<file path="config.mk">
export PLATFORM = asap7
export DESIGN_NAME = pr_freelist
export DESIGN_NICKNAME = d
export VERILOG_FILES = /design/src/rtl/pr_freelist.sv
export SDC_FILE = /design/constraint.sdc
export NUM_CORES = 1
export LEC_CHECK = 0
export ABC_CLOCK_PERIOD_IN_PS = 482
export BUFFER_PORTS_ARGS = -buffer_cell BUFx2_ASAP7_75t_R
export CAP_MARGIN = 20
export CORE_MARGIN = 0.75
export CORE_UTILIZATION = 40
export CORNER = TC
export CTS_CLUSTER_SIZE = 14
export DETAILED_ROUTE_END_ITERATION = 16
export PLACE_DENSITY = 0.66
export RECOVER_POWER = 25
export SLEW_MARGIN = 10
export SYNTH_ARGS = -nofsm -noshare
export SYNTH_HDL_FRONTEND = slang
export SYNTH_SLANG_ARGS = --single-unit
</file>
<file path="constraint.sdc">
# times in ps, capacitances in fF
create_clock -name clk -period 482 [get_ports clk]
set_input_delay 72.3 -clock clk [delete_from_list [all_inputs] [get_ports clk]]
set_output_delay 72.3 -clock clk [all_outputs]
set_load 0.5 [all_outputs]
</file>
<file path="src/rtl/pr_freelist.sv">
// ---------------------------------------------------------------------------
// pr_freelist
//   Free list of physical registers for a 2-wide rename stage. A 32-entry
//   circular FIFO holds the PR numbers that are currently free. Rename pops
//   from head, and ROB commit pushes the stale PR of each committing
//   instruction at tail. arch_head marks how far head would sit if only
//   committed allocations had happened. A flush rewinds head to it, which
//   returns every speculatively allocated PR to the list.
//
// Ports
//   clk            : clock, all state updates on the rising edge
//   rst            : synchronous active-high reset
//   alloc_req[1:0] : allocation request, bit0 = slot0, bit1 = slot1
//   alloc_rdy      : allocation is permitted this cycle (>= 2 free, no flush)
//   alloc_PR0/1    : PR granted to slot0 / slot1
//   commit_vld[1:0]: per-slot commit of an instruction with a destination
//   commit_old_PR0/1 : stale PR released by each commit slot
//   flush          : misprediction / exception recovery
//   free_cnt       : number of free PRs held, 0..32
// ---------------------------------------------------------------------------
module pr_freelist (
    input  logic       clk,
    input  logic       rst,
    input  logic [1:0] alloc_req,
    output logic       alloc_rdy,
    output logic [5:0] alloc_PR0,
    output logic [5:0] alloc_PR1,
    input  logic [1:0] commit_vld,
    input  logic [5:0] commit_old_PR0,
    input  logic [5:0] commit_old_PR1,
    input  logic       flush,
    output logic [5:0] free_cnt
);

    // Pointers carry a wrap bit in bit5 so that full (32) and empty (0)
    // can be told apart while bits 4:0 index the FIFO.
    logic [5:0] fifo_q [0:31];
    logic [5:0] fifo_d [0:31];
    logic [5:0] head_q, head_d;
    logic [5:0] tail_q, tail_d;
    logic [5:0] arch_head_q, arch_head_d;

    logic [5:0] head_plus1;
    logic [5:0] tail_plus1;
    logic [5:0] alloc_cnt;
    logic [5:0] commit_cnt;
    logic       alloc_fire;

    assign head_plus1 = head_q + 6'd1;
    assign tail_plus1 = tail_q + 6'd1;
    assign alloc_cnt  = {5'd0, alloc_req[0]}  + {5'd0, alloc_req[1]};
    assign commit_cnt = {5'd0, commit_vld[0]} + {5'd0, commit_vld[1]};

    // Outputs come from registered state only, so a PR pushed by commit
    // becomes visible one cycle later.
    assign free_cnt   = tail_q - head_q;
    assign alloc_rdy  = (free_cnt >= 6'd2) && !flush;
    assign alloc_fire = alloc_rdy && (alloc_req != 2'b00);

    // Slot1 takes the entry after slot0's only when slot0 is also
    // allocating; otherwise it takes the head entry itself.
    assign alloc_PR0 = fifo_q[head_q[4:0]];
    assign alloc_PR1 = alloc_req[0] ? fifo_q[head_plus1[4:0]] : fifo_q[head_q[4:0]];

    // Commit pushes go in slot order: slot0 lands at tail, slot1 lands
    // right behind it (or at tail when slot0 is idle). Pushes happen even
    // during a flush because the committing instructions are not squashed.
    always_comb begin
        fifo_d      = fifo_q;
        tail_d      = tail_q + commit_cnt;
        arch_head_d = arch_head_q + commit_cnt;
        head_d      = head_q;

        if (commit_vld[0]) begin
            fifo_d[tail_q[4:0]] = commit_old_PR0;
        end
        if (commit_vld[1]) begin
            if (commit_vld[0]) begin
                fifo_d[tail_plus1[4:0]] = commit_old_PR1;
            end else begin
                fifo_d[tail_q[4:0]] = commit_old_PR1;
            end
        end

        // Flush rewinds to the architectural head including this cycle's
        // commits; alloc_rdy is already low, so no allocation competes.
        if (flush) begin
            head_d = arch_head_d;
        end else if (alloc_fire) begin
            head_d = head_q + alloc_cnt;
        end
    end

    // Reset loads PRs 32..63 as free, since r0..r31 own PR0..PR31.
    always_ff @(posedge clk) begin
        if (rst) begin
            head_q      <= 6'd0;
            arch_head_q <= 6'd0;
            tail_q      <= 6'b100000;
            for (int i = 0; i < 32; i++) begin
                fifo_q[i] <= 6'(32 + i);
            end
        end else begin
            head_q      <= head_d;
            arch_head_q <= arch_head_d;
            tail_q      <= tail_d;
            for (int i = 0; i < 32; i++) begin
                fifo_q[i] <= fifo_d[i];
            end
        end
    end

endmodule

</file>
# Yosys cells after proc, flatten, opt, wreduce, memory -nomap -nowiden
# Cells that the tools add are included.
[word_totals] out_inout_bits=19 register_bits=210 inputBits=19 word_cells=80 ram_bits=0 n_memories=0 latchBits=0 mem_bits_ro=0
[classes] reduce_logical=7 n_shift=0 muxes=19 n_div=0 multipliers=0 n_bitwise=4 add_sub_neg=8 magnitude_cmp=7 n_eq_ne=0
[op_table] op="bitwise mux 192 bit" count=3
[op_table] op="two-way mux 192 bit" count=3
[op_table] op="binary-select mux 6 bit (select 5 bit)" count=2
[op_table] op="demux 6 bit (select 5 bit)" count=2
[op_table] op="two-way mux 6 bit" count=9
[op_table] op=">= comparator 6 bit, second input constant" count=4
[op_table] op="inverter 5 -> 6 bit" count=4
[op_table] op="adder 6 x 2 -> 6 bit" count=3
[op_table] op="less-than comparator 6 x 1 -> 1 bit, second input constant" count=2
[op_table] op="adder 5 x 1 -> 5 bit, second input constant" count=2
[op_table] op=">= comparator 6 x 2 -> 1 bit, second input constant" count=1
[op_table] op="subtractor 6 bit" count=1
[op_table] op="adder 1 x 1 -> 2 bit" count=2
[op_table] op="logical AND 1 bit" count=4
[op_table] op="nonzero test 2 bit" count=2
[op_table] op="logical NOT 1 bit" count=1

# Longest topological paths before layout
# Gate-level depths: netlist (run 1).
[depth] depth_word=10 mapped_depth=13 depth_no_buf=10

# Worst setup path before layout (run 1)
# No wires, ideal clock.
[synth_timing] kind="reg-to-output" startpoint="reg head_q[0]" endpoint="out alloc_rdy" arrival_time_ps=365.6 n_path_buf=3 required_ps=409.7 path_stages_with_launch=13 slack_ps=44.1 cell_sequence="DFFHQNx1 > BUFx3 > INVx2 > BUFx2 > BUFx2 > AND2x2 > FAx1 > XNOR2x2 > XNOR2x2 > NOR2x1 > OAI21x1 > AO211x2 > AND2x2"
[synth_via] elab_chain_len=3
[synth_lines] item="start, declared" line_no="39" source="logic [5:0] head_q, head_d;"
[synth_lines] item="start signal, assigned" line_no="97" source="head_q <= 6'd0;"
[synth_lines] item="start signal, assigned" line_no="104" source="head_q <= head_d;"
[synth_lines] item="subtractor 6 bit" line_no="56" source="assign free_cnt = tail_q - head_q;"
[synth_lines] item="net free_cnt[2]" line_no="32" source="output logic [5:0] free_cnt"
[synth_lines] item=">= comparator 6 x 2 -> 1 bit" line_no="57" source="assign alloc_rdy = (free_cnt >= 6'd2) && !flush;"
[synth_lines] item="logical AND 1 bit" line_no="57"
[synth_lines] item="end, declared" line_no="25" source="output logic alloc_rdy,"
# The timed path passes the listed nets, and every way through them passes these cells.

# Worst setup path after layout (run 1)
[layout_timing] startpoint="reg head_q[1]" endpoint="out alloc_PR1[1]"
[layout_via] elab_chain_len=6
[layout_lines] item="adder 5 x 1 -> 5 bit" line_no="49" source="assign head_plus1 = head_q + 6'd1;"
[layout_lines] item="inverter 5 -> 6 bit (not written as such)" line_no="63" source="assign alloc_PR1 = alloc_req[0] ? fifo_q[head_plus1[4:0]] : fifo_q[head_q[4:0]];"
[layout_lines] item="binary-select mux 6 bit (select 5 bit)" line_no="63"
[layout_lines] item="two-way mux 6 bit (not written as such) (2 in series)" line_no="63"
[layout_lines] item="two-way mux 6 bit (*)" line_no="63"
[layout_lines] item="end, declared" line_no="27" source="output logic [5:0] alloc_PR1,"
# Mark *: on every way between the ends. The rest lies on a longest branch, timed or not. The select of a mux whose other input is x is not followed.

==> flow_summary_export.csv, run 1 <==
group,metric,value,unit
synth,ys_top_cells_by_count,"INVx1, DFFHQNx1, AO21x1",
synth,synth_area_leaders,"DFFHQNx1, OA211x2, AO221x1",
clock_network,clockBufferDepth,3,
power_and_ir_drop,vdd_drop_max,0.002486,V
worst_setup_path,worst_ep_required_time,410,ps
synth,synth_seq_area_share,29.42,%
clock_network,clk_pin_slew_worst_paths,15,ps
synth,yosysMostFrequentCell,"INVx1",
placed_design,pre_cts_ws,36.89,ps
routing,m2_length,2.141,mm
floorplanning,die_h,24.31,um
power_and_ir_drop,power.total,0.001611,W
worst_setup_path,worstSetupPathType,"reg2out",
worst_setup_path,crit_path_end_kind,"primary output",
clock_network,clk_latency,86,ps
synth,synth_compound_area_share,39.84,%
finish,fin_nets,1755,
clock_network,cts_buffers,18,
floorplanning,start_util,40.27,%
worst_setup_path,rrSetupSlack,55,ps
global_routing,grt_pass1_wl,9.223,mm
routing,drc,0,
finish,n_fill_cell,2485,
routing,final_antenna_net_count,0,
synth,synth_comb_area_leader,"compound AO/OA/AOI/OAI gates",
routing,num_vias,17930,
sta,finalHoldViolCount,0,
finish,drive_above_1_share,31.20,%
synth,synth_top_area_share,29.42,%
floorplanning,dieArea,591.0,um2
power_and_ir_drop,p_leak,211.9,nW
status,violations,"negative setup slack",
sta,tns,-404.8,ps
clock_network,cts_max_level,1,
floorplanning,ioPinCount,38,
placed_design,port_buffers,37,
sta,worstMarginPinSlew,213.4,ps
sta,slew_viol_final,0,
finish,final_util,43.03,%
status,outcome,"complete, but fails checks",
clock_network,clkSinkCount,210,
synth,yosys.area_share.simple,18.68,%
finish,antenna_cells,0,
synth,synth_ff_type,"DFFHQNx1",
clock_network,root_buffer,"BUFx8",
sta,setup_viol,13,
routing,drt_iter0_drc,582,
synth,syn-num-nets,1770,
synth,synth_cell_types,47,
routing,wl_per_cell,3.434,um
routing,routed_wl,6.541,mm
routing,vias_per_cell,9.414,
floorplanning,die_x,24.31,um
synth,syn_inst,1747,
clock_network,cts-hold-fix-buffers,0,
routing,m4WireLength,1.014,mm
floorplanning,rows,84,
power_and_ir_drop,powerDensity,7247,mW/mm2
global_routing,grt_max_degree,159,
synth,yosys.area_share.xor_xnor,1.079,%
worst_setup_path,cp.arrival,455,ps
synth,yosysTopAreaCell,"DFFHQNx1",
placed_design,dp_hpwl,4.231,mm
sta,min_period,527.5,ps
routing,dr.pass1.iters,6,
flow_run,maxCapViolations,0,
placed_design,place.gp.congestion,0.6512,
sta,finClkSkew,4.116,ps
routing,dr.max_layer_used,"M5",
worst_hold_path,hold_path.class,"in2reg",
finish,area_growth,6.844,%
global_routing,grt_pass1_vias,15000,
routing,dr_wl_m3,3.127,mm
sta,fin_crit_sh,109.4,%
global_routing,grt.total_usage,12.87,%
synth,ys_warn_count,1,
sta,fin_ws,-45.47,ps
global_routing,gr-total-overflow,0,
clock_network,tritoncts,"built",
sta,rsz0062_at_grt,"yes",
synth,synth.avg_cell_area,0.1191,um2
floorplanning,coreArea,516.8,um2
worst_setup_path,cp-start-kind,"register",
synth,syn-cell-area,208.1,um2
worst_setup_path,crit_path_max_fanout,36,
sta,fmax,1896,MHz
sta,max-slew-margin-rel,33.31,%
synth,ys_ff_latch,210,
synth,yosys.area_share.adder,0.3923,%
synth,async_flop_share,0,%
-- cells in the final DEF (no fill, tap or decap), drive strengths merged --
master,netlist,final
INV,215,215
DFFHQN,210,210
AO21,183,183
OA211,180,180
NAND2,165,165
BUF,165,155
AO221,141,141
AND2,88,88
OR3,62,62
OA21,55,55
NOR2,52,52
AO32,41,41
AND3,40,40
AOI211,20,20
AO22,20,20
OAI22,14,14
OAI21,13,13
AOI21,13,13
OR2,13,13
XNOR2,10,10
AOI22,8,8
OR4,8,8
XOR2,4,4
OA22,4,4
FA,4,4
AO222,3,3
OR5,3,3
AND4,3,3
AO211,2,2
AND5,2,2
OA222,1,1
AO31,1,1
OA221,1,1
OA31,1,1
NOR3,1,1
AO33,1,1
-- through the flow --
step | instance area, um2 | instances | hold slack, ps
after floorplan | 208.1 | 1747 | 63.14
after global placement | 208.3 | 1836 | 65.81
after detailed placement | 208.3 | 1836 | 65.54
after CTS | 220.0 | 1890 | 26.69
after global routing | 222.4 | 1905 | 27.41
final | 222.4 | 1905 | 27.81
-- path summary, 6_finish.rpt --
path / start / to / cells after the start
setup / recovery: head_q[1] / alloc_PR1[1] / 10
hold reg to reg: fifo_q[28] / fifo_q[28] / 2
hold / removal: flush / head_q[4] / 3
setup reg to reg: head_q[1] / head_q[2] / 12
-- power breakdown --
part           total, W  leakage (nW)  switching, W  internal, W
Combinational  0.000593           157      0.000298     0.000295
Sequential     0.000560          45.6     0.0000159     0.000544
Clock          0.000459          9.31      0.000200     0.000260
-- layer usage --
metal	up-vias	track usage (%)
M7	-	0
M6	0	0
M5	0	3.566
M4	207	3.419
M3	1803	26.04
M2	9624	29.46
M1	6299	-
-- layout make-up --
type                    count  area [um2]  area share (%)
multi-input cells        1157       125.4           56.39
flip-flops and latches    210       61.31           27.57
repair buffers            130       15.16           6.819
inverters                 215       9.506           4.275
clock buffers              25       6.094           2.741
well taps                 168       4.899           2.203
-- cells by family (layout without fill, tap and decap cells) --
kind of cell    count (synthesis)  in the layout
compound gates                702            702
xor+xnor                       14             14
fa+ha+maj                       4              4
buf+inv                       380            370
flops                         210            210
simple gates                  437            437
-- flip-flops by register name, indices dropped and copies added, names as in the netlist --
| register | cells |
|---|---|
| fifo_q | 192 |
| head_q | 6 |
| tail_q | 6 |
| arch_head_q | 6 |
-- what timing repair did --
| action | CTS | global route |
|---|---|---|
| gates resized for setup | 61 | 21 |
| endpoints found under the setup margin | 14 | 14 |
| setup buffers | 22 | 14 |
| cloned | 7 | 0 |
| pin swaps | 7 | 18 |
-- critical path, stage by stage, from the launching register on --
cell      delay [ps]
DFFHQNx3          71
BUFx6f            28
BUFx12f           24
NAND2x2           14
OA211x2           37
AO221x1           35
OA211x2           33
OR3x1             30
OA211x2           36
AO21x1            28
BUFx3             21
(Power assumes the default switching activity.)
==> inputs of run 2 (changes only) <==
Settings changed: TNS_END_PERCENT from default to 10.
==> flow_summary_export.csv, run 2 (synthesis results as in run 1) <==
group,metric,value,unit
status,outcome,"complete, but fails checks",
status,violations,"negative setup slack",
floorplanning,die_x,24.31,um
sta,fin_crit_sh,109.6,%
worst_hold_path,hold_path.class,"in2reg",
sta,finClkSkew,4.191,ps
global_routing,grt.total_usage,12.82,%
clock_network,root_buffer,"BUFx8",
finish,multi_input_area,125.2,um2
worst_setup_path,path_common_cell,"OA211x2",
worst_setup_path,crit_path_end_kind,"primary output",
flow_run,maxCapViolations,0,
finish,area_growth,6.403,%
worst_setup_path,cp.arrival,456,ps
worst_setup_path,rrSetupSlack,42,ps
floorplanning,ioPinCount,38,
finish,antenna_cells,0,
finish,largest_register,"fifo_q",
finish,postLayoutCellArea,221.5,um2
clock_network,cts_buffers,18,
global_routing,grt_max_degree,159,
sta,rsz0062_at_grt,"yes",
sta,fmax,1894,MHz
routing,drt_iter0_drc,646,
floorplanning,rows,84,
placed_design,port_buffers,37,
finish,drive_above_1_share,30.79,%
global_routing,gr-total-overflow,0,
floorplanning,coreArea,516.8,um2
worst_setup_path,worst_ep_required_time,410,ps
clock_network,clockBufferDepth,3,
placed_design,post_dp_cell_area,208.3,um2
finish,fin_nets,1749,
finish,final_util,42.85,%
worst_setup_path,r2r-end,"head_q[2]",
routing,dr.pass1.iters,6,
sta,max-slew-margin-rel,32.69,%
routing,vias_per_cell,9.509,
sta,slew_viol_final,0,
routing,routed_wl,6.562,mm
routing,num_vias,18060,
worst_setup_path,cp-start-kind,"register",
sta,min_period,528.1,ps
power_and_ir_drop,vdd_drop_max,0.002490,V
worst_setup_path,path_delay_family,"compound AO/OA/AOI/OAI gates",
clock_network,clk_pin_slew_worst_paths,14,ps
worst_setup_path,crit_slowest_cell,"DFFHQNx2",
sta,finalHoldViolCount,0,
worst_setup_path,crit_path_max_fanout,57,
clock_network,clk_latency,87,ps
routing,drc,0,
floorplanning,dieArea,591.0,um2
global_routing,grt_pass1_wl,9.187,mm
finish,n_fill_cell,2475,
worst_setup_path,critPathBufInv,2,
worst_setup_path,cp_slowest_stage_delay,76,ps
sta,worstMarginPinSlew,215.4,ps
routing,final_antenna_net_count,0,
clock_network,cts_max_level,1,
routing,wl_per_cell,3.456,um
finish,mostFrequentLayoutCell,"INVx1",
placed_design,place.gp.congestion,0.6512,
floorplanning,start_util,40.27,%
clock_network,tritoncts,"built",
worst_setup_path,worstSetupPathType,"reg2out",
worst_hold_path,holdPathStages,3,
floorplanning,die_h,24.31,um
global_routing,grt_pass1_vias,14910,
worst_hold_path,holdPathEnd,"head_q[4]",
sta,setup_viol,13,
clock_network,clkSinkCount,210,
worst_setup_path,cp_cell_sequence,"BUFx10, OA211x2, OR3x1, OA211x2, OR3x1, OA211x2, AO21x1, BUFx3",
finish,final_cell_mix,"INVx1, DFFHQNx1, AO21x1",
worst_setup_path,r2r_start,"head_q[1]",
worst_setup_path,rr_worst_depth,12,
power_and_ir_drop,powerDensity,7250,mW/mm2
power_and_ir_drop,p_leak,210.2,nW
finish,largest_register_ffs,192,
sta,fin_ws,-46.06,ps
worst_hold_path,hp-start,"flush",
finish,seqCellArea,61.31,um2
placed_design,dp_hpwl,4.231,mm
==> run 2: through the flow <==
stage	power, W	setup WS [ps]	setup TNS, ps	std cells	hold WS [ps]
floorplan	0.0009954	44.08	0	1747	63.14
global placement	0.001086	37.68	0	1836	65.81
detailed placement	0.001087	36.89	0	1836	65.54
CTS	0.001572	-40.28	-308.5	1882	26.69
global route	0.001634	-50.58	-508.0	1899	27.41
finish	0.001605	-46.06	-405.3	1899	27.60
==> run 2: cell type report <==
cell class	count	share of cell area (%)
multi-input cells	1157	56.55
well taps	168	2.212
repair buffers	124	6.511
clock buffers	25	2.752
flip-flops and latches	210	27.68
inverters	215	4.293
==> run 2: worst max-delay path by stage <==
stage,start,to,depth (start not counted),slack [ps]
final,head_q[0],alloc_PR1[1],8,-46
after global routing,head_q[1],alloc_PR1[0],11,-51
after CTS,head_q[1],alloc_PR1[5],9,-40
after detailed placement,head_q[1],alloc_PR1[2],10,37
after global placement,head_q[1],alloc_PR1[1],10,38
after floorplan,head_q[0],alloc_rdy,12,44
==> run 2: repair_timing <==
action | in CTS | in global routing
setup buffers | 16 | 12
pin swaps | 6 | 13
hold buffers | 0 | 0
cloned | 5 | 4
endpoints found under the setup margin | 14 | 14
gates resized for setup | 53 | 20
==> run 2: routing by layer <==
metal	vias to the layer above	GRT usage, %	wire [um]
M2	9718	29.12	2172
M5	4	3.649	264
M6	2	0	0
M1	6287	-	-
M3	1829	25.84	3119
M7	-	0	2
M4	218	3.683	1002
==> run 2: where the power goes <==
group          internal (W)  switching, W  leakage [nW]  total [W]
Sequential         0.000544     0.0000157          45.6   0.000559
Clock              0.000260      0.000200          9.31   0.000459
Combinational      0.000289      0.000298           155   0.000587
Total               0.00109      0.000513           210    0.00161
==> run 2: worst reg2reg max path: cells and delay by family (launching register included) <==
kind,cells,stage delay [ps]
fa+ha+maj,1,47
xor+xnor,2,80
compound gates,3,81
buf+inv,4,90
simple gates,2,64
flops,1,71
==> inputs of run 3 (changes only) <==
Settings changed: CORE_UTILIZATION 40 to 63, PLACE_DENSITY 0.66 to 0.91.
==> flow_summary_export.csv, run 3 (synthesis results as in run 1) <==
group,metric,value,unit
worst_setup_path,cp.arrival,473,ps
finish,mostFrequentLayoutCell,"INVx1",
power_and_ir_drop,p_leak,200.6,nW
global_routing,grt_pass1_wl,8.532,mm
clock_network,cts_max_level,1,
sta,rsz0062_at_grt,"yes",
clock_network,clk_latency,101,ps
sta,setup_viol,14,
finish,largest_register_ffs,192,
clock_network,clockBufferDepth,3,
sta,min_period,544.9,ps
flow_run,maxCapViolations,0,
finish,fin_nets,1734,
finish,antenna_cells,0,
sta,hold-worst-slack,13.35,ps
global_routing,grt_max_degree,159,
routing,vias_per_cell,9.817,
finish,largest_register,"fifo_q",
status,outcome,"complete, but fails checks",
sta,max-slew-margin-rel,27.46,%
routing,final_antenna_net_count,0,
finish,final_util,65.87,%
floorplanning,dieArea,387.1,um2
routing,routed_wl,5.920,mm
routing,dr.pass1.iters,5,
status,violations,"negative setup slack",
sta,finClkSkew,6.399,ps
worst_setup_path,cp-start-kind,"register",
placed_design,port_buffers,37,
sta,worstMarginPinSlew,232.1,ps
floorplanning,ioPinCount,38,
sta,slew_viol_final,0,
floorplanning,rows,67,
finish,area_growth,3.874,%
finish,drive_above_1_share,30.06,%
floorplanning,die_h,19.68,um
worst_setup_path,crit_path_end_kind,"primary output",
global_routing,grt.total_usage,17.57,%
floorplanning,coreArea,328.2,um2
clock_network,cts-hold-fix-buffers,0,
placed_design,pre_cts_ws,42.56,ps
clock_network,clkSinkCount,210,
floorplanning,die_x,19.68,um
clock_network,root_buffer,"BUFx4",
placed_design,dp_hpwl,3.896,mm
worst_setup_path,worstSetupPathType,"reg2out",
placed_design,place.gp.congestion,0.6744,
finish,final_cell_mix,"INVx1, DFFHQNx1, AO21x1",
sta,fmax,1835,MHz
routing,num_vias,18200,
worst_hold_path,hold_path.class,"in2reg",
clock_network,cts_buffers,26,
floorplanning,start_util,63.41,%
routing,drc,0,
clock_network,tritoncts,"built",
routing,drt_iter0_drc,891,
routing,wl_per_cell,3.193,um
sta,finalHoldViolCount,0,
clock_network,clk_pin_slew_worst_paths,16,ps
power_and_ir_drop,vdd_drop_max,0.002314,V
global_routing,gr-total-overflow,0,
global_routing,grt_pass1_vias,15350,
sta,fin_crit_sh,113.1,%
worst_setup_path,crit_path_max_fanout,6,
worst_setup_path,worst_ep_required_time,410,ps
power_and_ir_drop,powerDensity,6931,mW/mm2
sta,fin_ws,-62.91,ps
run 3: final timing paths:
check | from | to | slack, ps | depth (start not counted)
min | flush | head_q[4] | 13 | 3
min reg2reg | fifo_q[169] | fifo_q[169] | 66 | 2
max reg2reg | head_q[1] | head_q[2] | 39 | 12
max | head_q[1] | alloc_PR1[5] | -63 | 9
run 3: routing by layer:
metal,track usage (%),up-vias,wire length (um)
M3,34.49,2461,2753
M5,5.153,16,281
M1,-,6261,-
M2,39.24,9188,1598
M6,0,0,15
M4,6.977,274,1271
M7,0,-,0
run 3: critical path, cell delays in order, from the launching register on:
cell	delay (ps)
DFFHQNx3	80
BUFx6f	32
OR4x2	56
AND2x4	28
OR2x6	28
OA211x2	38
OR3x1	29
OA211x2	37
AO21x2	26
BUFx3	17
run 3: layout make-up:
type | instances | area (um2)
Clock buffer | 36 | 5.468
Clock inverter | 1 | 0.1021
Fill cell | 1523 | 112.0
Inverter | 215 | 9.506
Multi-Input combinational cell | 1157 | 125.2
Sequential cell | 210 | 61.29
Tap cell | 134 | 3.907
Timing Repair Buffer | 101 | 10.75
run 3: per-stage QoR:
stage | power, W | instance area, um2 | TNS, ps | instances
after floorplan | 0.0009954 | 208.1 | 0 | 1747
after global placement | 0.001065 | 206.5 | 0 | 1795
after detailed placement | 0.001071 | 206.5 | 0 | 1795
after CTS | 0.001470 | 214.8 | -409.6 | 1845
after global routing | 0.001521 | 216.2 | -653.7 | 1854
final | 0.001498 | 216.2 | -554.3 | 1854
run 3: timing repair:
action	CTS	global route
setup buffers	6	7
endpoints found under the setup margin	13	15
gates resized for setup	32	6
pin swaps	5	5
cloned	7	1
run 3: report_power, final:
part	internal (W)	total, W	switching, W
Combinational	0.000261	0.000543	0.000282
Clock	0.000213	0.000397	0.000185
Sequential	0.000541	0.000558	0.0000162
